### src/rtl/frame_stream_reader_pkg.sv
// Shared constants and FSM encoding for the frame stream reader.
package frame_stream_reader_pkg;

  localparam int W               = 64;
  localparam int H               = 64;
  localparam int TOTAL_PIXEL     = W * H;
  localparam int TOTAL_PIXEL_BIT = $clog2(TOTAL_PIXEL);
  localparam int PIX_W           = 8;
  localparam int COL_W           = (W > 1) ? $clog2(W) : 1;
  localparam int ROW_W           = (H > 1) ? $clog2(H) : 1;

  localparam logic [TOTAL_PIXEL_BIT:0] LAST_ISSUE = (TOTAL_PIXEL_BIT + 1)'(TOTAL_PIXEL - 1);
  localparam logic [COL_W-1:0]         COL_LAST   = COL_W'(W - 1);
  localparam logic [ROW_W-1:0]         ROW_LAST   = ROW_W'(H - 1);

  typedef enum logic [1:0] {
    IDLE  = 2'd0,
    RUN   = 2'd1,
    DRAIN = 2'd2
  } state_t;

endpackage

### src/rtl/stream_fifo2.sv
// Two-entry FIFO absorbing RAM read returns ahead of the output handshake.
module stream_fifo2 #(
  parameter int DW = 8
) (
  input  logic          clk,
  input  logic          rst_n,
  input  logic          push_i,
  input  logic [DW-1:0] push_data_i,
  input  logic          pop_i,
  output logic [DW-1:0] head_o,
  output logic [1:0]    occ_o,
  output logic          empty_o
);

  logic [DW-1:0] mem_q [2];
  logic          wr_ptr_q;
  logic          rd_ptr_q;
  logic [1:0]    occ_q;
  logic [1:0]    occ_d;

  assign occ_d = occ_q + {1'b0, push_i} - {1'b0, pop_i};

  always_ff @(posedge clk or negedge rst_n) begin
    if (!rst_n) begin
      mem_q[0] <= '0;
      mem_q[1] <= '0;
      wr_ptr_q <= 1'b0;
      rd_ptr_q <= 1'b0;
      occ_q    <= '0;
    end else begin
      if (push_i) begin
        mem_q[wr_ptr_q] <= push_data_i;
        wr_ptr_q        <= ~wr_ptr_q;
      end
      if (pop_i) begin
        rd_ptr_q <= ~rd_ptr_q;
      end
      occ_q <= occ_d;
    end
  end

  assign head_o  = mem_q[rd_ptr_q];
  assign occ_o   = occ_q;
  assign empty_o = (occ_q == 2'd0);

endmodule

### src/rtl/frame_stream_reader.sv
// Streams a finished frame out of the result RAM in raster order with
// valid/ready handshake and sof/eol/eof markers.
module frame_stream_reader
  import frame_stream_reader_pkg::*;
(
  input  logic                       clk,
  input  logic                       rst_n,
  input  logic                       start,
  output logic                       busy,
  output logic                       done,
  output logic [TOTAL_PIXEL_BIT-1:0] rd_addr,
  input  logic [PIX_W-1:0]           rd_data,
  output logic                       m_valid,
  input  logic                       m_ready,
  output logic [PIX_W-1:0]           m_data,
  output logic                       m_sof,
  output logic                       m_eol,
  output logic                       m_eof
);

  state_t                     state_q, state_d;
  logic [TOTAL_PIXEL_BIT-1:0] rd_addr_q, rd_addr_d;
  logic [TOTAL_PIXEL_BIT:0]   issue_cnt_q, issue_cnt_d;
  logic                       inflight_q;
  logic                       busy_q, busy_d;
  logic                       done_q, done_d;
  logic [COL_W-1:0]           col_q, col_d;
  logic [ROW_W-1:0]           row_q, row_d;

  logic       issue;
  logic       pop;
  logic       fifo_empty;
  logic [1:0] occ;
  logic [2:0] credit_sum;
  logic       credit_ok;
  logic       at_eol;
  logic       at_eof;

  assign pop        = m_valid & m_ready;
  assign at_eol     = (col_q == COL_LAST);
  assign at_eof     = at_eol && (row_q == ROW_LAST);
  // Entries held plus the one still returning must leave room for a new read.
  assign credit_sum = {1'b0, occ} + {2'b0, inflight_q} - {2'b0, pop};
  assign credit_ok  = (credit_sum < 3'd2);

  always_comb begin
    state_d     = state_q;
    rd_addr_d   = rd_addr_q;
    issue_cnt_d = issue_cnt_q;
    busy_d      = busy_q;
    done_d      = 1'b0;
    col_d       = col_q;
    row_d       = row_q;
    issue       = 1'b0;

    if (pop) begin
      if (at_eol) begin
        col_d = '0;
        row_d = (row_q == ROW_LAST) ? '0 : row_q + 1'b1;
      end else begin
        col_d = col_q + 1'b1;
      end
    end

    case (state_q)
      IDLE: begin
        if (start) begin
          state_d     = RUN;
          rd_addr_d   = '0;
          issue_cnt_d = '0;
          busy_d      = 1'b1;
          col_d       = '0;
          row_d       = '0;
        end
      end
      RUN: begin
        if (credit_ok) begin
          issue       = 1'b1;
          issue_cnt_d = issue_cnt_q + 1'b1;
          // The address stays parked on the last pixel once it is issued.
          if (issue_cnt_q == LAST_ISSUE) begin
            state_d = DRAIN;
          end else begin
            rd_addr_d = rd_addr_q + 1'b1;
          end
        end
      end
      DRAIN: begin
        if (pop && at_eof) begin
          state_d = IDLE;
          busy_d  = 1'b0;
          done_d  = 1'b1;
        end
      end
      default: state_d = IDLE;
    endcase
  end

  always_ff @(posedge clk or negedge rst_n) begin
    if (!rst_n) begin
      state_q     <= IDLE;
      rd_addr_q   <= '0;
      issue_cnt_q <= '0;
      inflight_q  <= 1'b0;
      busy_q      <= 1'b0;
      done_q      <= 1'b0;
      col_q       <= '0;
      row_q       <= '0;
    end else begin
      state_q     <= state_d;
      rd_addr_q   <= rd_addr_d;
      issue_cnt_q <= issue_cnt_d;
      inflight_q  <= issue;
      busy_q      <= busy_d;
      done_q      <= done_d;
      col_q       <= col_d;
      row_q       <= row_d;
    end
  end

  stream_fifo2 #(.DW(PIX_W)) u_fifo (
    .clk         (clk),
    .rst_n       (rst_n),
    .push_i      (inflight_q),
    .push_data_i (rd_data),
    .pop_i       (pop),
    .head_o      (m_data),
    .occ_o       (occ),
    .empty_o     (fifo_empty)
  );

  assign m_valid = ~fifo_empty;
  assign m_sof   = m_valid && (col_q == '0) && (row_q == '0);
  assign m_eol   = m_valid && at_eol;
  assign m_eof   = m_valid && at_eof;
  assign rd_addr = rd_addr_q;
  assign busy    = busy_q;
  assign done    = done_q;

endmodule

### config.mk
export PLATFORM = asap7
export DESIGN_NAME = frame_stream_reader
export DESIGN_NICKNAME = d
export VERILOG_FILES = /design/src/rtl/frame_stream_reader_pkg.sv /design/src/rtl/stream_fifo2.sv /design/src/rtl/frame_stream_reader.sv
export SDC_FILE = /design/constraint.sdc
export NUM_CORES = 1
export LEC_CHECK = 0
export BUFFER_PORTS_ARGS = -buffer_cell BUFx2_ASAP7_75t_R
export CORE_UTILIZATION = 44
export CORNER = WC
export CTS_BUF_LIST = BUFx2_ASAP7_75t_R
export CTS_CLUSTER_DIAMETER = 20
export CTS_CLUSTER_SIZE = 28
export DETAILED_ROUTE_END_ITERATION = 7
export GPL_TIMING_DRIVEN = 0
export RECOVER_POWER = 100
export SETUP_SLACK_MARGIN = 10.0
export SYNTH_ARGS = -nofsm -noshare
export SYNTH_HDL_FRONTEND = slang
export SYNTH_SLANG_ARGS = --single-unit
export TNS_END_PERCENT = 20
### constraint.sdc
# times in ps, capacitances in fF
create_clock -name clk -period 569 [get_ports clk]
set_clock_uncertainty 10 [all_clocks]
set_input_delay 56.9 -clock clk [delete_from_list [all_inputs] [get_ports clk]]
set_output_delay 56.9 -clock clk [all_outputs]
set_load 5 [all_outputs]
### asap7_excerpts/config.mk
# From asap7/config.mk (excerpt)
# A value set with ?= is a default, which the design's own settings replace.
export DONT_USE_CELLS          = *x1p*_ASAP7* *xp*_ASAP7*
export DONT_USE_CELLS          += SDF* ICG*
export IO_PLACER_H             ?= M4
export IO_PLACER_V             ?= M5
export MIN_ROUTING_LAYER       ?= M2
export MIN_CLK_ROUTING_LAYER   ?= M4
export MAX_ROUTING_LAYER       ?= M7
### asap7_excerpts/tech.lef
# From asap7/lef/asap7_tech_1x_201209.lef (excerpt)
LAYER M2
  TYPE ROUTING ;
  DIRECTION HORIZONTAL ;
  WIDTH 0.018 ;
  PITCH 0.045 0.036 ;
END M2
LAYER M3
  TYPE ROUTING ;
  DIRECTION VERTICAL ;
  PITCH 0.036 ;
  WIDTH 0.018 ;
END M3
LAYER M4
  TYPE ROUTING ;
  DIRECTION HORIZONTAL ;
  PITCH 0.048 ;
  WIDTH 0.024 ;
END M4
LAYER M5
  TYPE ROUTING ;
  DIRECTION VERTICAL ;
  PITCH 0.048 ;
  WIDTH 0.024 ;
END M5
LAYER M6
  TYPE ROUTING ;
  DIRECTION HORIZONTAL ;
  PITCH 0.064 ;
  WIDTH 0.032 ;
END M6
LAYER M7
  TYPE ROUTING ;
  DIRECTION VERTICAL ;
  PITCH 0.064 ;
  WIDTH 0.032 ;
  TYPE ROUTING ;
  DIRECTION VERTICAL ;
END M7
# From asap7/lef/asap7sc7p5t_28_R_1x_220121a.lef (excerpt)
SITE asap7sc7p5t
  CLASS CORE ;
  SIZE 0.054 BY 0.270 ;
END asap7sc7p5t
### asap7_excerpts/setRC.tcl
# From asap7/setRC.tcl (excerpt)
# kohm/um and fF/um, for estimates until the routed wires are extracted.
set_layer_rc -layer M2 -resistance 4.62311E-02 -capacitance 1.84542E-01
set_layer_rc -layer M3 -resistance 3.63251E-02 -capacitance 1.53955E-01
set_layer_rc -layer M4 -resistance 2.03083E-02 -capacitance 1.89434E-01
set_layer_rc -layer M5 -resistance 1.93005E-02 -capacitance 1.71593E-01
set_layer_rc -layer M6 -resistance 1.18619E-02 -capacitance 1.76146E-01
set_layer_rc -layer M7 -resistance 1.25311E-02 -capacitance 1.47030E-01
set_wire_rc -signal -resistance 3.23151E-02 -capacitance 1.73323E-01
set_wire_rc -clock -resistance 5.13971E-02 -capacitance 1.44549E-01
### asap7_excerpts/cells.lib
/* An excerpt, not the whole library; the values are those that the flow read. It holds, for a
   selection of cell families, the type with the most instances after synthesis of the first run. It
   also covers part of the worst setup path after layout of the first run. Some of that path's arcs
   have their delay table, in full. Further tables are examples, with their first few index points
   only. All files have the units and conditions of the first. Everything else is left out. */
/* asap7/lib/NLDM/asap7sc7p5t_AO_RVT_SS_nldm_211120.lib.gz */
library (asap7sc7p5t_AO_RVT_SS_nldm_211120) {
  delay_model : table_lookup;
  capacitive_load_unit (1,ff);
  leakage_power_unit : "1pW";
  time_unit : "1ps";
  voltage_unit : "1V";
  input_threshold_pct_fall : 50;
  input_threshold_pct_rise : 50;
  nom_temperature : 100;
  nom_voltage : 0.63;
  output_threshold_pct_fall : 50;
  output_threshold_pct_rise : 50;
  slew_lower_threshold_pct_fall : 10;
  slew_lower_threshold_pct_rise : 10;
  slew_upper_threshold_pct_fall : 90;
  slew_upper_threshold_pct_rise : 90;
  operating_conditions (PVT_0P63V_100C) {
    process : 1;
    temperature : 100;
    voltage : 0.63;
  }
  power_lut_template (power_template_7x7_x1) {
    variable_1 : input_transition_time;
    variable_2 : total_output_net_capacitance;
  }
  cell (AO21x1_ASAP7_75t_R) {
    area : 0.08748;
    leakage_power () {
      value : 1595.57;
    }
    pin (Y) {
      direction : output;
      function : "(A1 * A2) + (B)";
      max_capacitance : 46.08;
      internal_power () {
        related_pin : "B";
        when : "(!A1 * !A2)";
        rise_power (power_template_7x7_x1) {
          index_1 ("5, 10, 20");
          index_2 ("0.72, 1.44, 2.88");
          values ( \
            "0.0825674, 0.085276, 0.087346", \
            "0.0801757, 0.0829891, 0.0852547", \
            "0.0757783, 0.0782676, 0.0810863" \
          );
        }
      }
    }
    pin (A1) {
      direction : input;
      capacitance : 0.514506;
    }
    pin (A2) {
      direction : input;
      capacitance : 0.528252;
    }
    pin (B) {
      direction : input;
      capacitance : 0.529141;
    }
  }
}
/* asap7/lib/NLDM/asap7sc7p5t_INVBUF_RVT_SS_nldm_220122.lib.gz */
library (asap7sc7p5t_INVBUF_RVT_SS_nldm_211120) {
  lu_table_template (delay_template_7x7_x1) {
    variable_1 : input_net_transition;
    variable_2 : total_output_net_capacitance;
  }
  cell (BUFx2_ASAP7_75t_R) {
    area : 0.0729;
    pin (Y) {
      direction : output;
      function : "A";
      max_capacitance : 92.16;
      timing () {
        related_pin : "A";
        timing_sense : positive_unate;
        timing_type : combinational;
        cell_fall (delay_template_7x7_x1) {
          index_1 ("5, 10, 20, 40, 80, 160, 320");
          index_2 ("1.44, 2.88, 5.76, 11.52, 23.04, 46.08, 92.16");
          values ( \
            "27.6902, 32.3373, 40.2369, 54.6986, 82.7959, 138.678, 250.223", \
            "29.3422, 33.9744, 41.8852, 56.3616, 84.4575, 140.361, 251.908", \
            "32.9584, 37.607, 45.5072, 60.0092, 88.1342, 144.035, 255.588", \
            "39.9892, 44.6455, 52.5143, 66.8659, 94.9252, 150.788, 262.339", \
            "51.0861, 56.051, 64.2226, 78.8034, 106.827, 162.144, 273.686", \
            "65.5947, 71.0918, 79.6918, 94.6481, 122.853, 178.479, 288.892", \
            "84.2326, 90.3932, 99.7744, 115.247, 143.56, 199.475, 310.949" \
          );
        }
      }
    }
    pin (A) {
      direction : input;
      capacitance : 0.5065;
    }
  }
  cell (INVx1_ASAP7_75t_R) {
    area : 0.04374;
    leakage_power () {
      value : 707.158;
    }
    pin (Y) {
      direction : output;
      function : "!A";
      max_capacitance : 46.08;
    }
    pin (A) {
      direction : input;
      capacitance : 0.578766;
    }
  }
}
/* asap7/lib/NLDM/asap7sc7p5t_SEQ_RVT_SS_nldm_220123.lib */
library (asap7sc7p5t_SEQ_RVT_SS_nldm_220123) {
  power_lut_template (passive_power_template_7x1) {
    variable_1 : input_transition_time;
  }
  cell (DFFASRHQNx1_ASAP7_75t_R) {
    area : 0.37908;
    leakage_power () {
      value : 4004.39;
    }
    pin (QN) {
      direction : output;
      function : "IQN";
      max_capacitance : 46.08;
    }
    pin (CLK) {
      direction : input;
      capacitance : 0.433982;
      internal_power () {
        when : "(!D * !RESETN * !SETN * !QN)";
        rise_power (passive_power_template_7x1) {
          index_1 ("5, 10, 20");
          values ( \
            "0.212268, 0.210696, 0.208206" \
          );
        }
      }
    }
    pin (D) {
      direction : input;
      capacitance : 0.527811;
    }
    pin (RESETN) {
      direction : input;
      capacitance : 0.704025;
    }
    pin (SETN) {
      direction : input;
      capacitance : 1.02641;
    }
    ff (IQN,IQNN) {
      clear : "!SETN";
      clocked_on : "CLK";
      next_state : "!D";
      preset : "!RESETN";
    }
  }
}
/* asap7/lib/NLDM/asap7sc7p5t_SIMPLE_RVT_SS_nldm_211120.lib.gz */
library (asap7sc7p5t_SIMPLE_RVT_SS_nldm_211120) {
  lu_table_template (delay_template_7x7_x1) {
    variable_1 : input_net_transition;
    variable_2 : total_output_net_capacitance;
  }
  cell (NAND2x2_ASAP7_75t_R) {
    area : 0.1458;
    pin (Y) {
      direction : output;
      function : "(!A) + (!B)";
      max_capacitance : 92.16;
      timing () {
        related_pin : "A";
        timing_sense : negative_unate;
        timing_type : combinational;
        cell_rise (delay_template_7x7_x1) {
          index_1 ("5, 10, 20, 40, 80, 160, 320");
          index_2 ("1.44, 2.88, 5.76, 11.52, 23.04, 46.08, 92.16");
          values ( \
            "14.9788, 19.7408, 29.1277, 47.7103, 84.7072, 158.603, 306.278", \
            "16.5753, 21.4107, 30.8339, 49.3791, 86.3602, 160.253, 307.951", \
            "20.1572, 24.9434, 34.3372, 53.0471, 89.985, 163.855, 311.448", \
            "26.9107, 32.4294, 42.0363, 60.6491, 97.5008, 171.612, 319.225", \
            "36.1558, 43.7543, 56.1302, 75.4847, 112.696, 186.399, 333.479", \
            "49.1824, 59.5327, 76.3554, 102.763, 143.117, 216.346, 364.073", \
            "67.3829, 81.1114, 104.489, 140.432, 195.75, 278.498, 424.51" \
          );
        }
      }
    }
    pin (A) {
      direction : input;
      capacitance : 1.79122;
    }
    pin (B) {
      direction : input;
      capacitance : 1.91095;
    }
  }
}
Yosys cells after proc, flatten, opt, wreduce, memory -nomap -nowiden
Index checks and enable logic that the tools add are counted.

cells by class
  $add $sub $neg = 8
  multipliers = 0
  div/mod/pow operators = 0
  magnitude comparators = 4
  equal/unequal tests = 10
  shift-type cells = 0
  muxes and demuxes = 34
  bitwise gates (word level) = 6
  reductions and logical operators = 17

operator list
  operator                                                            count
  6-bit two-way mux                                                   9
  12-bit two-way mux                                                  3
  8-bit two-way mux                                                   4
  13-bit two-way mux                                                  2
  13-bit one-hot mux with 2 select lines                              1
  12-bit one-hot mux with 2 select lines                              1
  16-bit bitwise mux                                                  1
  13-bit by 1-bit adder with 13-bit output (second input constant)    1
  13-bit by 12-bit == test with 1-bit output (second input constant)  1
  12-bit by 1-bit adder with 12-bit output (second input constant)    1
  6-bit by 1-bit adder with 6-bit output (second input constant)      2
  6-bit == test (second input constant)                               2
  6-bit logical NOT                                                   2
  2-bit != test (second input constant)                               5
  8-bit demux with 1-bit select                                       1
  2-bit two-way mux                                                   4
  4-bit AND reduction                                                 2
  1-bit logical AND                                                   7
  1-bit two-way mux                                                   6
  2-bit one-hot mux with 3 select lines                               1
  3-bit AND reduction                                                 2
  2-bit >= comparator (second input constant)                         2
  2-bit logical NOT                                                   2
  1-bit inverter with 2-bit output                                    2
  other kinds (12)                                                    15

storage, ports and cells
  register bits after elaboration = 62
  bits in latches = 0
  memory bits (writable) = 0
  ROM bits = 0
  bits of input ports = 12
  output and inout port bits = 26
  word-level logic and storage cells = 92
  memories = 0

Logic depth before layout (Yosys ltp)
Gate-level depths: netlist of the first run.

  depth in word-level cells = 7
  mapped depth = 8
  gate-level depth less buffers = 6

Cells and area by module
A second synthesis of the first run with hierarchy kept.

unflattened totals
  cells, all modules = 337
  area total of the unflattened synthesis = 49.776 um^2

by module, submodules not included
  module               instances  cells each  area an instance (um^2)  seq. area each (um^2)
  frame_stream_reader  1          238         34.598                   15.921
  stream_fifo2         1          99          15.178                   7.582

Least setup slack after synthesis of the first run
OpenSTA, ideal clock, no wires.

  path type = register to register
  from = register u_fifo.occ_q[0] (netlist: u_fifo.occ_o[0])
  to = register row_q[1]
  setup time = 33.9 ps
  arrival = 436.6 ps
  data required time = 525.1 ps
  path slack = 88.5 ps
  stages on the path, launching flop included = 7
  buffers on the path = 1
  period minus slack after synthesis = 480.5 ps
  path through = DFFASRHQNx1 -> AND2x2 -> OR5x1 -> BUFx3 -> OR5x1 -> XOR2x2 -> AND2x2

between the ends
  cells in the longest elaborated chain, start to end = 6

RTL lines
  item                    line                        source
  from (decl)             stream_fifo2.sv:18          logic [1:0] occ_q;
  from (signal assigned)  stream_fifo2.sv:29          occ_q <= '0;
  from (signal assigned)  stream_fifo2.sv:38          occ_q <= occ_d;
  2-bit logical NOT (*)   stream_fifo2.sv:44          assign empty_o = (occ_q == 2'd0);
  1-bit inverter (*)      frame_stream_reader.sv:132  assign m_valid = ~fifo_empty;
  1-bit AND (*)           frame_stream_reader.sv:39   assign pop = m_valid & m_ready;
  6-bit two-way mux (*)   frame_stream_reader.sv:56   if (pop) begin
  6-bit two-way mux       frame_stream_reader.sv:67   if (start) begin
  6-bit two-way mux (*)   frame_stream_reader.sv:65   case (state_q)
  via row_d[1]            frame_stream_reader.sv:28   logic [ROW_W-1:0] row_q, row_d;
  to (signal assigned)    frame_stream_reader.sv:117  row_q <= row_d;
  to (decl)               frame_stream_reader.sv:28

The timed path passes the listed nets; every way through them passes the cells marked *.
A chain may end at the register's enable or synchronous reset.

Worst setup path after layout of the first run
  from = register issue_cnt_q[0]
  to = register issue_cnt_q[12]

between the ends
  cells in the longest elaborated chain, start to end = 3

RTL lines
  item                                      line                        source
  from (decl)                               frame_stream_reader.sv:23   logic [TOTAL_PIXEL_BIT:0] issue_cnt_q, issue_cnt_d;
  from (signal assigned)                    frame_stream_reader.sv:112  issue_cnt_q <= issue_cnt_d;
  13-bit by 1-bit adder with 13-bit output  frame_stream_reader.sv:79   issue_cnt_d = issue_cnt_q + 1'b1;
  13-bit two-way mux                        frame_stream_reader.sv:77   if (credit_ok) begin
  13-bit one-hot mux with 2 select lines    frame_stream_reader.sv:65

Every way passes these cells. The select of a mux whose other input is x is not followed.

The excerpt's cells in the synthesized netlist of the first run
instances and area
  cell              count  area (um^2)
  DFFASRHQNx1       62     23.503
  INVx1             35     1.531
  AO21x1            31     2.712
  BUFx2             13     0.948
  NAND2x2           1      0.146
  other types (26)  191    19.800
  all cells         333    48.639

Cell delays on the worst setup path of the routed design of the first run
Loads are pin plus wire capacitance. Wire resistance can move a delay away from a plain table lookup.

launch
  path type = register to register
  clock arrival at the launching flip-flop = 92.9 ps

arc by arc
  cell         pins     edge in and out  wire delay to the input (ps)  input slew (ps)  load (fF)  cell delay (ps)  output arrival (ps)
  DFFASRHQNx1  CLK->QN  rise->fall       0.0                           46.9             4.58       130.1            223.0
  OR4x1        D->Y     fall->fall       0.7                           80.1             0.57       67.1             290.8
  BUFx2        A->Y     fall->fall       0.0                           21.2             6.16       46.5             337.2
  OR5x1        B->Y     fall->fall       1.1                           39.5             0.61       68.6             406.9
  BUFx2        A->Y     fall->fall       0.0                           24.4             6.71       49.0             456.0
  BUFx2        A->Y     fall->fall       0.6                           42.0             7.37       56.6             513.2
  OR3x1        C->Y     fall->fall       0.3                           46.0             3.37       67.8             581.4
  NAND2x2      A->Y     fall->rise       0.4                           46.8             0.66       25.3             607.1

at the end point
  arrival = 607.1 ps
  data required time = 624.5 ps
  path slack = 17.4 ps

==> metrics.md, run 1 <==
| Metric | Value |
|---|---|
| Routed vias | `3415` |
| Avg Inst Size Synth | `0.1461 µm²` |
| WP buf/inv | `3` |
| Minimum clock period | `551.6 ps` |
| Final setup TNS | `0 ps` |
| Chip width | `12.51 µm` |
| Area Growth Syn to Fin | `20.89%` |
| WL/cell | `1.642 µm` |
| Stages on worst setup path | `7` |
| Initial drt markers | `98` |
| Final Max Tran Viols | `0` |
| Pwr per Cell Area | `8065 nW/µm²` |
| Clock Sinks | `62` |
| Peak supply drop | `0.004070 V` |
| Root Driver | `BUFx2` |
| Die height | `12.51 µm` |
| CTS Buffer Depth | `2` |
| Final net count | `478` |
| Number of synthesis warnings | `1` |
| Detailed Place HPWL | `644.2 µm` |
| Min-Delay Endpoint | `row_q[2]` |
| Vias in the first global route | `3250` |
| RePlAce Congestion | `0.5131` |
| Fmax | `1813 MHz` |
| Gate Count Post-Synth | `333` |
| First-pass GRT wire length | `1488 µm` |
| Critical path class | `reg2reg` |
| CP endpoint kind | `register` |
| Area of the core | `107.5 µm²` |
| Static Leak | `538.9 nW` |
| Clk slew on worst S/H paths | `47 ps` |
| Period utilization | `0.9695` |
| Drc violations | `0` |
| Sequential fraction of the synthesis area | `0.4832` |
| Reg-to-Reg Start | `issue_cnt_q[0]` |
| Final hold viol count | `0` |
| Worst EP required | `625 ps` |
| All-Layer GR Usage | `0.07474` |
| CP Cell Sequence | `OR4x1, BUFx2, OR5x1, BUFx2, BUFx2, OR3x1, NAND2x2` |
| H-Tree Depth | `3` |
| Most frequent CP cell | `BUFx2` |
| RSZ-0062 raised after global routing | `true` |
| Vias/cell | `6.243` |
| Fraction of layout cells with a size suffix above 1 | `0.3015` |
| Relative slew slack | `0.3802` |
| Arr. time, crit path | `607 ps` |
| Total CTS buffers | `9` |
| Initial Util | `0.4525` |
| # diodes | `0` |
| Row count | `38` |
| # placed instances | `509` |
| Port Buffers | `37` |
| Post-Route WL | `898 µm` |
| Register bit total from synthesis | `62` |
| R2R Setup Slk | `17 ps` |
| Synth unique cells | `31` |
| Crit-path max cell delay | `130 ps` |
| Post-DRT Antenna Nets | `0` |
| Post-Syn Area | `48.64 µm²` |
| Slowest CP cell | `DFFASRHQNx1` |
| Die area | `156.6 µm²` |
| Min-delay src | `start` |
| Status | `complete, no violations` |
| Initial DRT Pass Iterations | `2` |
| Worst-margin pin slew | `198.3 ps` |
| Ports | `38` |
| Final std cells w/o fill | `547` |
| Reg2Reg Depth | `7` |
| Max FO, Critical Path | `10` |
| Largest net degree at the start of global routing | `30` |
| CP top delay family | `simple AND/OR/NAND/NOR gates` |
| CP startpoint kind | `register` |
| CTS tree | `done` |
| Cells on Worst Hold Path | `3` |
| Clock latency on the worst-skew pair | `95 ps` |
| Post-layout util | `0.5471` |
| Min-Delay Path Class | `in2reg` |
| Max-Cap Viols | `0` |
| Reg2Reg Capture Point | `issue_cnt_q[12]` |
| # resized after CTS | `0` |
| GRT Residual Overflow | `0` |
| Power Total | `0.4742 mW` |
| # setup viols final | `0` |
final cells by class:
class / instances / area (µm²)
Fill cell: 620 / 48.68
Inverter: 35 / 1.531
Tap cell: 76 / 2.216
Timing Repair Buffer: 61 / 4.447
Clock buffer: 11 / 0.8019
Tie cell: 62 / 2.712
Multi-Input combinational cell: 217 / 21.91
Clock inverter: 5 / 0.3353
Buffer: 18 / 1.341
Sequential cell: 62 / 23.50
metrics by stage:
step / hold slack, ps / cell area, µm² / setup slack [ps]
finish: 8.951 / 58.80 / 17.38
floorplan: 18.65 / 51.31 / 88.49
global placement: 72.26 / 56.22 / 67.04
CTS: 2.139 / 59.25 / 17.55
global route: 1.697 / 58.80 / 3.052
detailed placement: 44.54 / 56.88 / 67.38
per-layer routing:
metal	share of wire	track usage	wire (µm)	vias to the layer above
M4	0.073	0.01745	66	35
M1	-	-	-	1340
M2	0.40	0.1705	356	1880
M6	0	0	0	0
M7	0	0	0	-
M3	0.49	0.1490	440	160
M5	0.038	0.03096	34	0
worst reg2reg max path: cells and delay by family (launching register included):
kind,cells,stage delay (ps)
buffers and inverters,3,153
flip-flops,1,130
AND/OR/NAND/NOR,4,231
sequential cells by signal (all words and copies together) (netlist names):
| register | count |
|---|---|
| issue_cnt_q | 13 |
| u_fifo.occ_o | 2 |
| u_fifo.rd_ptr_q | 1 |
| inflight_q | 1 |
| state_q | 2 |
| col_q | 6 |
| rd_addr | 12 |
| row_q | 6 |
| done | 1 |
| u_fifo.mem_q | 16 |
| busy | 1 |
| u_fifo.wr_ptr_q | 1 |
synthesized netlist by cell type:
cell type / n / area, µm²
OA211x2: 2 / 0.2333
BUFx3: 1 / 0.08748
NAND2x1: 24 / 2.100
BUFx2: 13 / 0.9477
OR4x1: 11 / 1.123
NOR2x1: 18 / 1.575
AND3x2: 2 / 0.2041
OAI21x1: 18 / 2.100
OR2x2: 6 / 0.5249
AO221x1: 1 / 0.1458
AOI21x1: 4 / 0.4666
AND3x1: 19 / 1.662
INVx1: 35 / 1.531
NAND2x2: 1 / 0.1458
AOI211x1: 3 / 0.5249
NOR3x1: 3 / 0.4811
AND2x2: 12 / 1.050
AND4x1: 12 / 1.225
OA21x2: 14 / 1.429
AO32x1: 1 / 0.1166
BUFx6f: 4 / 0.5832
OR3x1: 16 / 1.400
XNOR2x2: 1 / 0.1604
DFFASRHQNx1: 62 / 23.50
XOR2x2: 9 / 1.443
TIEHIx1: 1 / 0.04374
OAI22x1: 2 / 0.2916
AO21x2: 2 / 0.2041
AO21x1: 31 / 2.712
OR5x1: 4 / 0.4666
NAND3x1: 1 / 0.1604
how the worst max path moves through the flow:
stage / from / to / slack (ps)
floorplan: u_fifo.occ_o[0] / row_q[1] / 88
CTS: u_fifo.occ_o[0] / m_eol / 18
finish: issue_cnt_q[0] / issue_cnt_q[12] / 17
global route: issue_cnt_q[0] / issue_cnt_q[12] / 3
detailed placement: issue_cnt_q[0] / issue_cnt_q[12] / 67
global placement: issue_cnt_q[0] / issue_cnt_q[12] / 67
where the power goes:
part	internal, mW	switching, mW
combinational	0.109	0.124
clock	0.0175	0.0364
sequential	0.146	0.0407
placed cells by master (no fill, tap or decap), types with 12 or more instances in the layout:
| master | instances |
|---|---|
| BUFx2 | 89 |
| DFFASRHQNx1 | 62 |
| TIEHIx1 | 62 |
| INVx1 | 35 |
| AO21x1 | 31 |
| NAND2x1 | 24 |
| AND3x1 | 21 |
| OAI21x1 | 18 |
| NOR2x1 | 18 |
| OR3x1 | 16 |
| OA21x2 | 14 |
| AND2x2 | 12 |
| AND4x1 | 12 |
kinds of logic after synthesis:
| group | synth area share |
|---|---|
| AND/OR/NAND/NOR | 0.2491 |
| AO/OA/AOI/OAI | 0.1691 |
| flip-flops | 0.4832 |
| buffers and inverters | 0.06475 |
| XOR/XNOR | 0.03297 |
| other | 0.0008993 |
what timing repair did:
item                                   in CTS  in global routing
endpoints found under the hold margin      78                  9
setup buffers                               0                  1
setup endpoints to repair                   0                  2
hold buffers                               17                  4
No activity file was read; power rests on OpenSTA's default activity.
==> inputs of run 2 (changes only) <==
--- a/config.mk
+++ b/config.mk
@@ -14,2 +14,3 @@
 export DETAILED_ROUTE_END_ITERATION = 7
+export GPL_ROUTABILITY_DRIVEN = 1
 export GPL_TIMING_DRIVEN = 0
==> constraint.sdc (replaced) <==
# times in ps, capacitances in fF
create_clock -name clk -period 569 [get_ports clk]
set_clock_uncertainty 10 [all_clocks]
set_input_delay 0 -clock clk [delete_from_list [all_inputs] [get_ports clk]]
set_output_delay 0 -clock clk [all_outputs]
set_load 5 [all_outputs]
==> run 2 against run 1 <==
Routed wire length rose by 3.0%. Sequential power hardly changed. Fmax increased by 4.7%. Final cell count rose by 5.7%. Core utilization increased by 2.2 points. Via count increased by 3.2%. Critical path type unchanged. Critical endpoint unchanged. Highest routed layer unchanged.
==> metrics.md, run 2 (synthesis gave the netlist of run 1 again) <==
| Metric | Value |
|---|---|
| Period utilization | `0.9262 (-0.04323)` |
| Slowest CP cell | `DFFASRHQNx1` |
| Post-Route WL | `925 µm (+3.0%)` |
| Root Driver | `BUFx2` |
| Chip width | `12.51 µm (unchanged)` |
| Initial DRT Pass Iterations | `3 (+1)` |
| All-Layer GR Usage | `0.07783 (+0.003082)` |
| Post-DRT Antenna Nets | `0 (unchanged)` |
| Biggest register | `u_fifo.mem_q` |
| WL/cell | `1.600 µm (-2.5%)` |
| GRT Residual Overflow | `0 (unchanged)` |
| Sequential cell area | `23.50 µm² (unchanged)` |
| Die area | `156.6 µm² (unchanged)` |
| Relative slew slack | `0.3782 (-0.001985)` |
| Area after DPL | `56.88 µm² (unchanged)` |
| Final net count | `509 (+6.5%)` |
| # setup viols final | `0 (unchanged)` |
| Most frequent CP cell | `BUFx6f` |
| Post-layout util | `0.5695 (+0.02238)` |
| Crit-path max cell delay | `130 ps (about the same)` |
| RePlAce Congestion | `0.5131 (unchanged)` |
| Clk slew on worst S/H paths | `48 ps (about the same)` |
| Fillers | `597 (-3.7%)` |
| Ports | `38 (unchanged)` |
| Initial drt markers | `113 (+15%)` |
| Worst-margin pin slew | `199.0 ps (+0.6351 ps)` |
| Area of the core | `107.5 µm² (unchanged)` |
| CP startpoint kind | `register` |
| Critical path class | `reg2reg` |
| CTS Buffer Depth | `2 (unchanged)` |
| Drc violations | `0 (unchanged)` |
| Postcts setup bufs | `0 (unchanged)` |
| Status | `complete, no violations` |
| Grt M3 use | `0.1582 (+0.009174)` |
| Vias/cell | `6.095 (-2.4%)` |
| Port Buffers | `37 (unchanged)` |
| Clock Sinks | `62 (unchanged)` |
| Static Leak | `576.7 nW (+7.0%)` |
| # resized after CTS | `0 (unchanged)` |
| Clock latency on the worst-skew pair | `94 ps (about the same)` |
| CP Cell Sequence | `OR4x1, BUFx6f, OR5x1, BUFx2, BUFx6f, OR3x1, NAND2x2` |
| Worst EP required | `624 ps (about the same)` |
| Routed vias | `3523 (+3.2%)` |
| Area Growth Syn to Fin | `25.84%` |
| GRT busiest layer | `M2` |
| RSZ-0062 raised after global routing | `false` |
| Die height | `12.51 µm (unchanged)` |
| Fmax | `1897 MHz (+4.7%)` |
| Multi-input combinational cell area | `21.91 µm² (unchanged)` |
| Minimum clock period | `527.0 ps (-24.60 ps)` |
| Largest register FFs | `16 (unchanged)` |
| Total CTS buffers | `9 (unchanged)` |
| # diodes | `0 (unchanged)` |
| First-pass GRT wire length | `1560 µm (+4.8%)` |
| Post-route cell area | `61.21 µm² (+4.1%)` |
| Max FO, Critical Path | `10 (unchanged)` |
| Final hold viol count | `0 (unchanged)` |
| M4 Usage GRT | `0.01745 (unchanged)` |
| CTS tree | `done` |
| Max-Cap Viols | `0 (unchanged)` |
| Row count | `38 (unchanged)` |
| M2 Use GR | `0.1742 (+0.003676)` |
| Min-Delay Path Class | `in2reg` |
| WP buf/inv | `3 (unchanged)` |
| CP endpoint kind | `register` |
| Detailed Place HPWL | `644.2 µm (unchanged)` |
| H-Tree Depth | `3 (unchanged)` |
| Peak supply drop | `0.004193 V (+3.0%)` |
| Largest net degree at the start of global routing | `30 (unchanged)` |
| Commonest non-fill, non-tap cell in the layout | `BUFx2` |
| Fraction of layout cells with a size suffix above 1 | `0.3446 (+0.04314)` |
| Final setup TNS | `0 ps (unchanged)` |
| Final Max Tran Viols | `0 (unchanged)` |
| Pwr per Cell Area | `7938 nW/µm² (-1.6%)` |
| Arr. time, crit path | `582 ps (-25 ps)` |
| Final std cells w/o fill | `578 (+5.7%)` |
| Commonest non-fill, non-tap cells in the layout | `BUFx2, DFFASRHQNx1, TIEHIx1` |
| Vias in the first global route | `3462 (+6.5%)` |
| Initial Util | `0.4525 (unchanged)` |
| CP top delay family | `simple AND/OR/NAND/NOR gates` |
| # placed instances | `509 (unchanged)` |
## run 2: changes by cell type in the layout (fill, tap and decap cells not counted), sizes merged
cell and change:
BUF +31
## run 2: layout make-up
cell class	count	area share
inverter	35	0.02501
clock inverter	5	0.005479
timing repair buffer	92	0.1096
tie	62	0.04431
tap	76	0.03621
sequential	62	0.3840
buffer	18	0.02430
multi-input combinational	217	0.3580
clock buffer	11	0.01310
## run 2: path summary, 6_finish.rpt
check                                from              end  slack, ps  depth (start not counted)
max                        issue_cnt_q[0]  issue_cnt_q[12]         42                          7
min                                 start         row_q[2]         16                          6
max reg2reg                issue_cnt_q[0]  issue_cnt_q[12]         42                          7
min reg2reg                issue_cnt_q[9]   issue_cnt_q[9]         72                          1
max in group asynchronous           rst_n         row_q[1]        424                          7
min in group asynchronous           rst_n       state_q[0]         21                          7
## run 2: through the flow
step           hold slack (ps)  total power, mW  setup WS, ps
3_5_place_dp            -12.36           0.4231         67.38
4_1_cts                  9.246           0.4896         58.22
6_report                 16.44           0.4858         41.98
3_3_place_gp             28.08           0.4197         67.04
2_1_floorplan           -38.25           0.3788         88.49
5_1_grt                  10.58           0.5076         31.31
## run 2: tightest hold or removal path, delay by kind of cell
family / cells / cell delay [ps]
AO/OA/AOI/OAI: 1 / 12
buffers and inverters: 4 / 99
AND/OR/NAND/NOR: 1 / 37
## run 2: routing by layer
metal,share of wire,up-vias,wire length (µm)
M6,0,0,0
M5,0.041,0,38
M1,-,1402,-
M3,0.49,154,455
M7,0,-,0
M2,0.40,1932,368
M4,0.067,35,62
## run 2: repair_timing
action | CTS | global route
endpoints found under the hold margin | 98 | 0
hold buffers | 53 | 0
endpoints found under the setup margin | 0 | 0
## run 2: where the power goes
part	total (mW)	internal, mW	switching (mW)
combinational	0.244	0.118	0.126
sequential	0.187	0.146	0.0414
clock	0.0541	0.0175	0.0365
==> inputs of run 3 (changes only) <==
Clock period 569 ps to 490 ps, I/O delays scaled along.
==> run 3 against run 2 <==
Critical path type unchanged. Setup slack lost 27 ps. Non-clock buffer count increased by 21. Total power is 20% higher. Routed wire length up 2.5%.
==> metrics.md, run 3 (synthesis gave the netlist of run 1 again) <==
| Metric | Value |
|---|---|
| Slowest CP cell | `DFFASRHQNx1` |
| WL/cell | `1.583 µm (-1.1%)` |
| Min-Delay Path Class | `in2reg` |
| Fmax | `2105 MHz (+11%)` |
| Initial DRT Pass Iterations | `2 (-1)` |
| Static Leak | `611.3 nW (+6.0%)` |
| CTS Buffer Depth | `2 (unchanged)` |
| Crit-path max cell delay | `108 ps (-23 ps)` |
| Vias in the first global route | `3461 (-0.029%)` |
| Post-Route WL | `948 µm (+2.5%)` |
| Power Total | `0.5831 mW (+20%)` |
| Period utilization | `0.9695 (+0.04331)` |
| CP top delay family | `simple AND/OR/NAND/NOR gates` |
| # setup viols final | `0 (unchanged)` |
| Dpl ws | `-12.30 ps (-79.68 ps)` |
| Final net count | `530 (+4.1%)` |
| Hold Slack | `8.594 ps (-7.843 ps)` |
| Die height | `12.51 µm (unchanged)` |
| # diodes | `0 (unchanged)` |
| GRT Residual Overflow | `0 (unchanged)` |
| M3 wire length | `480 µm (+5.5%)` |
| Commonest non-fill, non-tap cell in the layout | `BUFx2` |
| Final setup TNS | `0 ps (unchanged)` |
| Ports | `38 (unchanged)` |
| Die area | `156.6 µm² (unchanged)` |
| Final worst slack | `14.93 ps (-27.05 ps)` |
| CTS tree | `done` |
| Detailed Place HPWL | `645.1 µm (+0.14%)` |
| Total CTS buffers | `9 (unchanged)` |
| Clock latency on the worst-skew pair | `96 ps (+2 ps)` |
| Commonest non-fill, non-tap cells in the layout | `BUFx2, DFFASRHQNx1, TIEHIx1` |
| Post-DRT Antenna Nets | `0 (unchanged)` |
| Fraction of layout cells with a size suffix above 1 | `0.3748 (+0.03014)` |
| Clk slew on worst S/H paths | `53 ps (+5 ps)` |
| Chip width | `12.51 µm (unchanged)` |
| M4 WL post-DR | `65 µm (+4.8%)` |
| Area after DPL | `56.82 µm² (-0.10%)` |
| Initial Util | `0.4525 (unchanged)` |
| Final Max Tran Viols | `0 (unchanged)` |
| CP Cell Sequence | `OR4x1, BUFx6f, OR5x1, BUFx6f, BUFx3, AND3x1, AND4x1, OR3x1` |
| RSZ-0062 raised after global routing | `true` |
| Most frequent CP cell | `BUFx6f` |
| Pwr per Cell Area | `9257 nW/µm² (+17%)` |
| Worst EP required | `572 ps (-53 ps)` |
| All-Layer GR Usage | `0.07820 (+0.0003752)` |
| Status | `complete, no violations` |
| Final std cells w/o fill | `599 (+3.6%)` |
| Clock Sinks | `62 (unchanged)` |
| Peak supply drop | `0.004672 V (+11%)` |
| Post-layout util | `0.5860 (+0.01655)` |
| Root Driver | `BUFx2` |
| CP endpoint kind | `register` |
| WL M2 | `372 µm (+1.1%)` |
| Port Buffers | `37 (unchanged)` |
| Max FO, Critical Path | `9 (-1)` |
| DR top layer | `M5` |
| Relative slew slack | `0.3986 (+0.02035)` |
| Critical path class | `reg2reg` |
| Minimum clock period | `475.1 ps (-51.95 ps)` |
| CP startpoint kind | `register` |
| Initial drt markers | `62 (-45%)` |
| Vias/cell | `6.187 (+1.5%)` |
| Max-Cap Viols | `0 (unchanged)` |
| Worst-margin pin slew | `192.5 ps (-6.511 ps)` |
| Largest net degree at the start of global routing | `30 (unchanged)` |
| Biggest register | `u_fifo.mem_q` |
| Area Growth Syn to Fin | `29.50%` |
| Arr. time, crit path | `557 ps (-26 ps)` |
| Area of the core | `107.5 µm² (unchanged)` |
| RePlAce Congestion | `0.5003 (-2.5%)` |
| Row count | `38 (unchanged)` |
| H-Tree Depth | `3 (unchanged)` |
| Routed vias | `3706 (+5.2%)` |
| Post-route cell area | `62.99 µm² (+2.9%)` |
| Drc violations | `0 (unchanged)` |
| Final hold viol count | `0 (unchanged)` |
| WP buf/inv | `3 (unchanged)` |
| First-pass GRT wire length | `1568 µm (+0.51%)` |
| # placed instances | `509 (unchanged)` |
| Largest register FFs | `16 (unchanged)` |
## run 3: cell types whose count changed in the layout (fill, tap and decap cells not counted), sizes merged
cell  previous run  this run
BUF            121       142
## run 3: power breakdown
| group | switching (mW) | leakage (nW) | internal (mW) | total (mW) |
|---|---|---|---|---|
| Clock | 0.0425 | 15.0 | 0.0202 | 0.0628 |
| Combinational | 0.158 | 452 | 0.151 | 0.309 |
| Sequential | 0.0414 | 145 | 0.169 | 0.211 |
| Total | 0.242 | 611 | 0.341 | 0.583 |
## run 3: final timing paths
path,endpoint,cells after the start,startpoint,slack (ps)
min in group asynchronous,issue_cnt_q[11],6,rst_n,10
setup reg to reg,rd_addr[8],8,issue_cnt_q[3],15
hold reg to reg,issue_cnt_q[9],1,issue_cnt_q[9],71
max in group asynchronous,u_fifo.mem_q[13],8,rst_n,178
setup / recovery,rd_addr[8],8,issue_cnt_q[3],15
hold / removal,row_q[2],6,start,9
## run 3: tightest hold or removal path, cell delays in order
cell and delay, ps:
BUFx2 19, BUFx2 23, BUFx2 28, AND3x1 38, BUFx2 28, AOI211x1 12
## run 3: timing repair
| action | 4_1_cts | 5_1_grt |
|---|---|---|
| gates resized for setup | 2 | 4 |
| pin swaps | 2 | 7 |
| hold endpoints to repair | 99 | 1 |
| hold buffers | 50 | 1 |
| endpoints found under the setup margin | 17 | 11 |
| setup buffers | 8 | 15 |
## run 3: layer usage
| metal | track usage | vias to the layer above |
|---|---|---|
| M5 | 0.02369 | 0 |
| M3 | 0.1645 | 142 |
| M2 | 0.1701 | 2089 |
| M4 | 0.02422 | 31 |
| M7 | 0 | - |
| M1 | - | 1444 |
| M6 | 0 | 0 |
## run 3: final cells by class
type / count / area (µm²)
timing repair buffer: 113 / 8.296
clock buffer: 11 / 0.8019
sequential: 62 / 23.50
buffer: 18 / 1.648
tap: 76 / 2.216
inverter: 35 / 1.545
fill: 620 / 44.50
multi-input combinational: 217 / 21.93
clock inverter: 5 / 0.3353
tie: 62 / 2.712
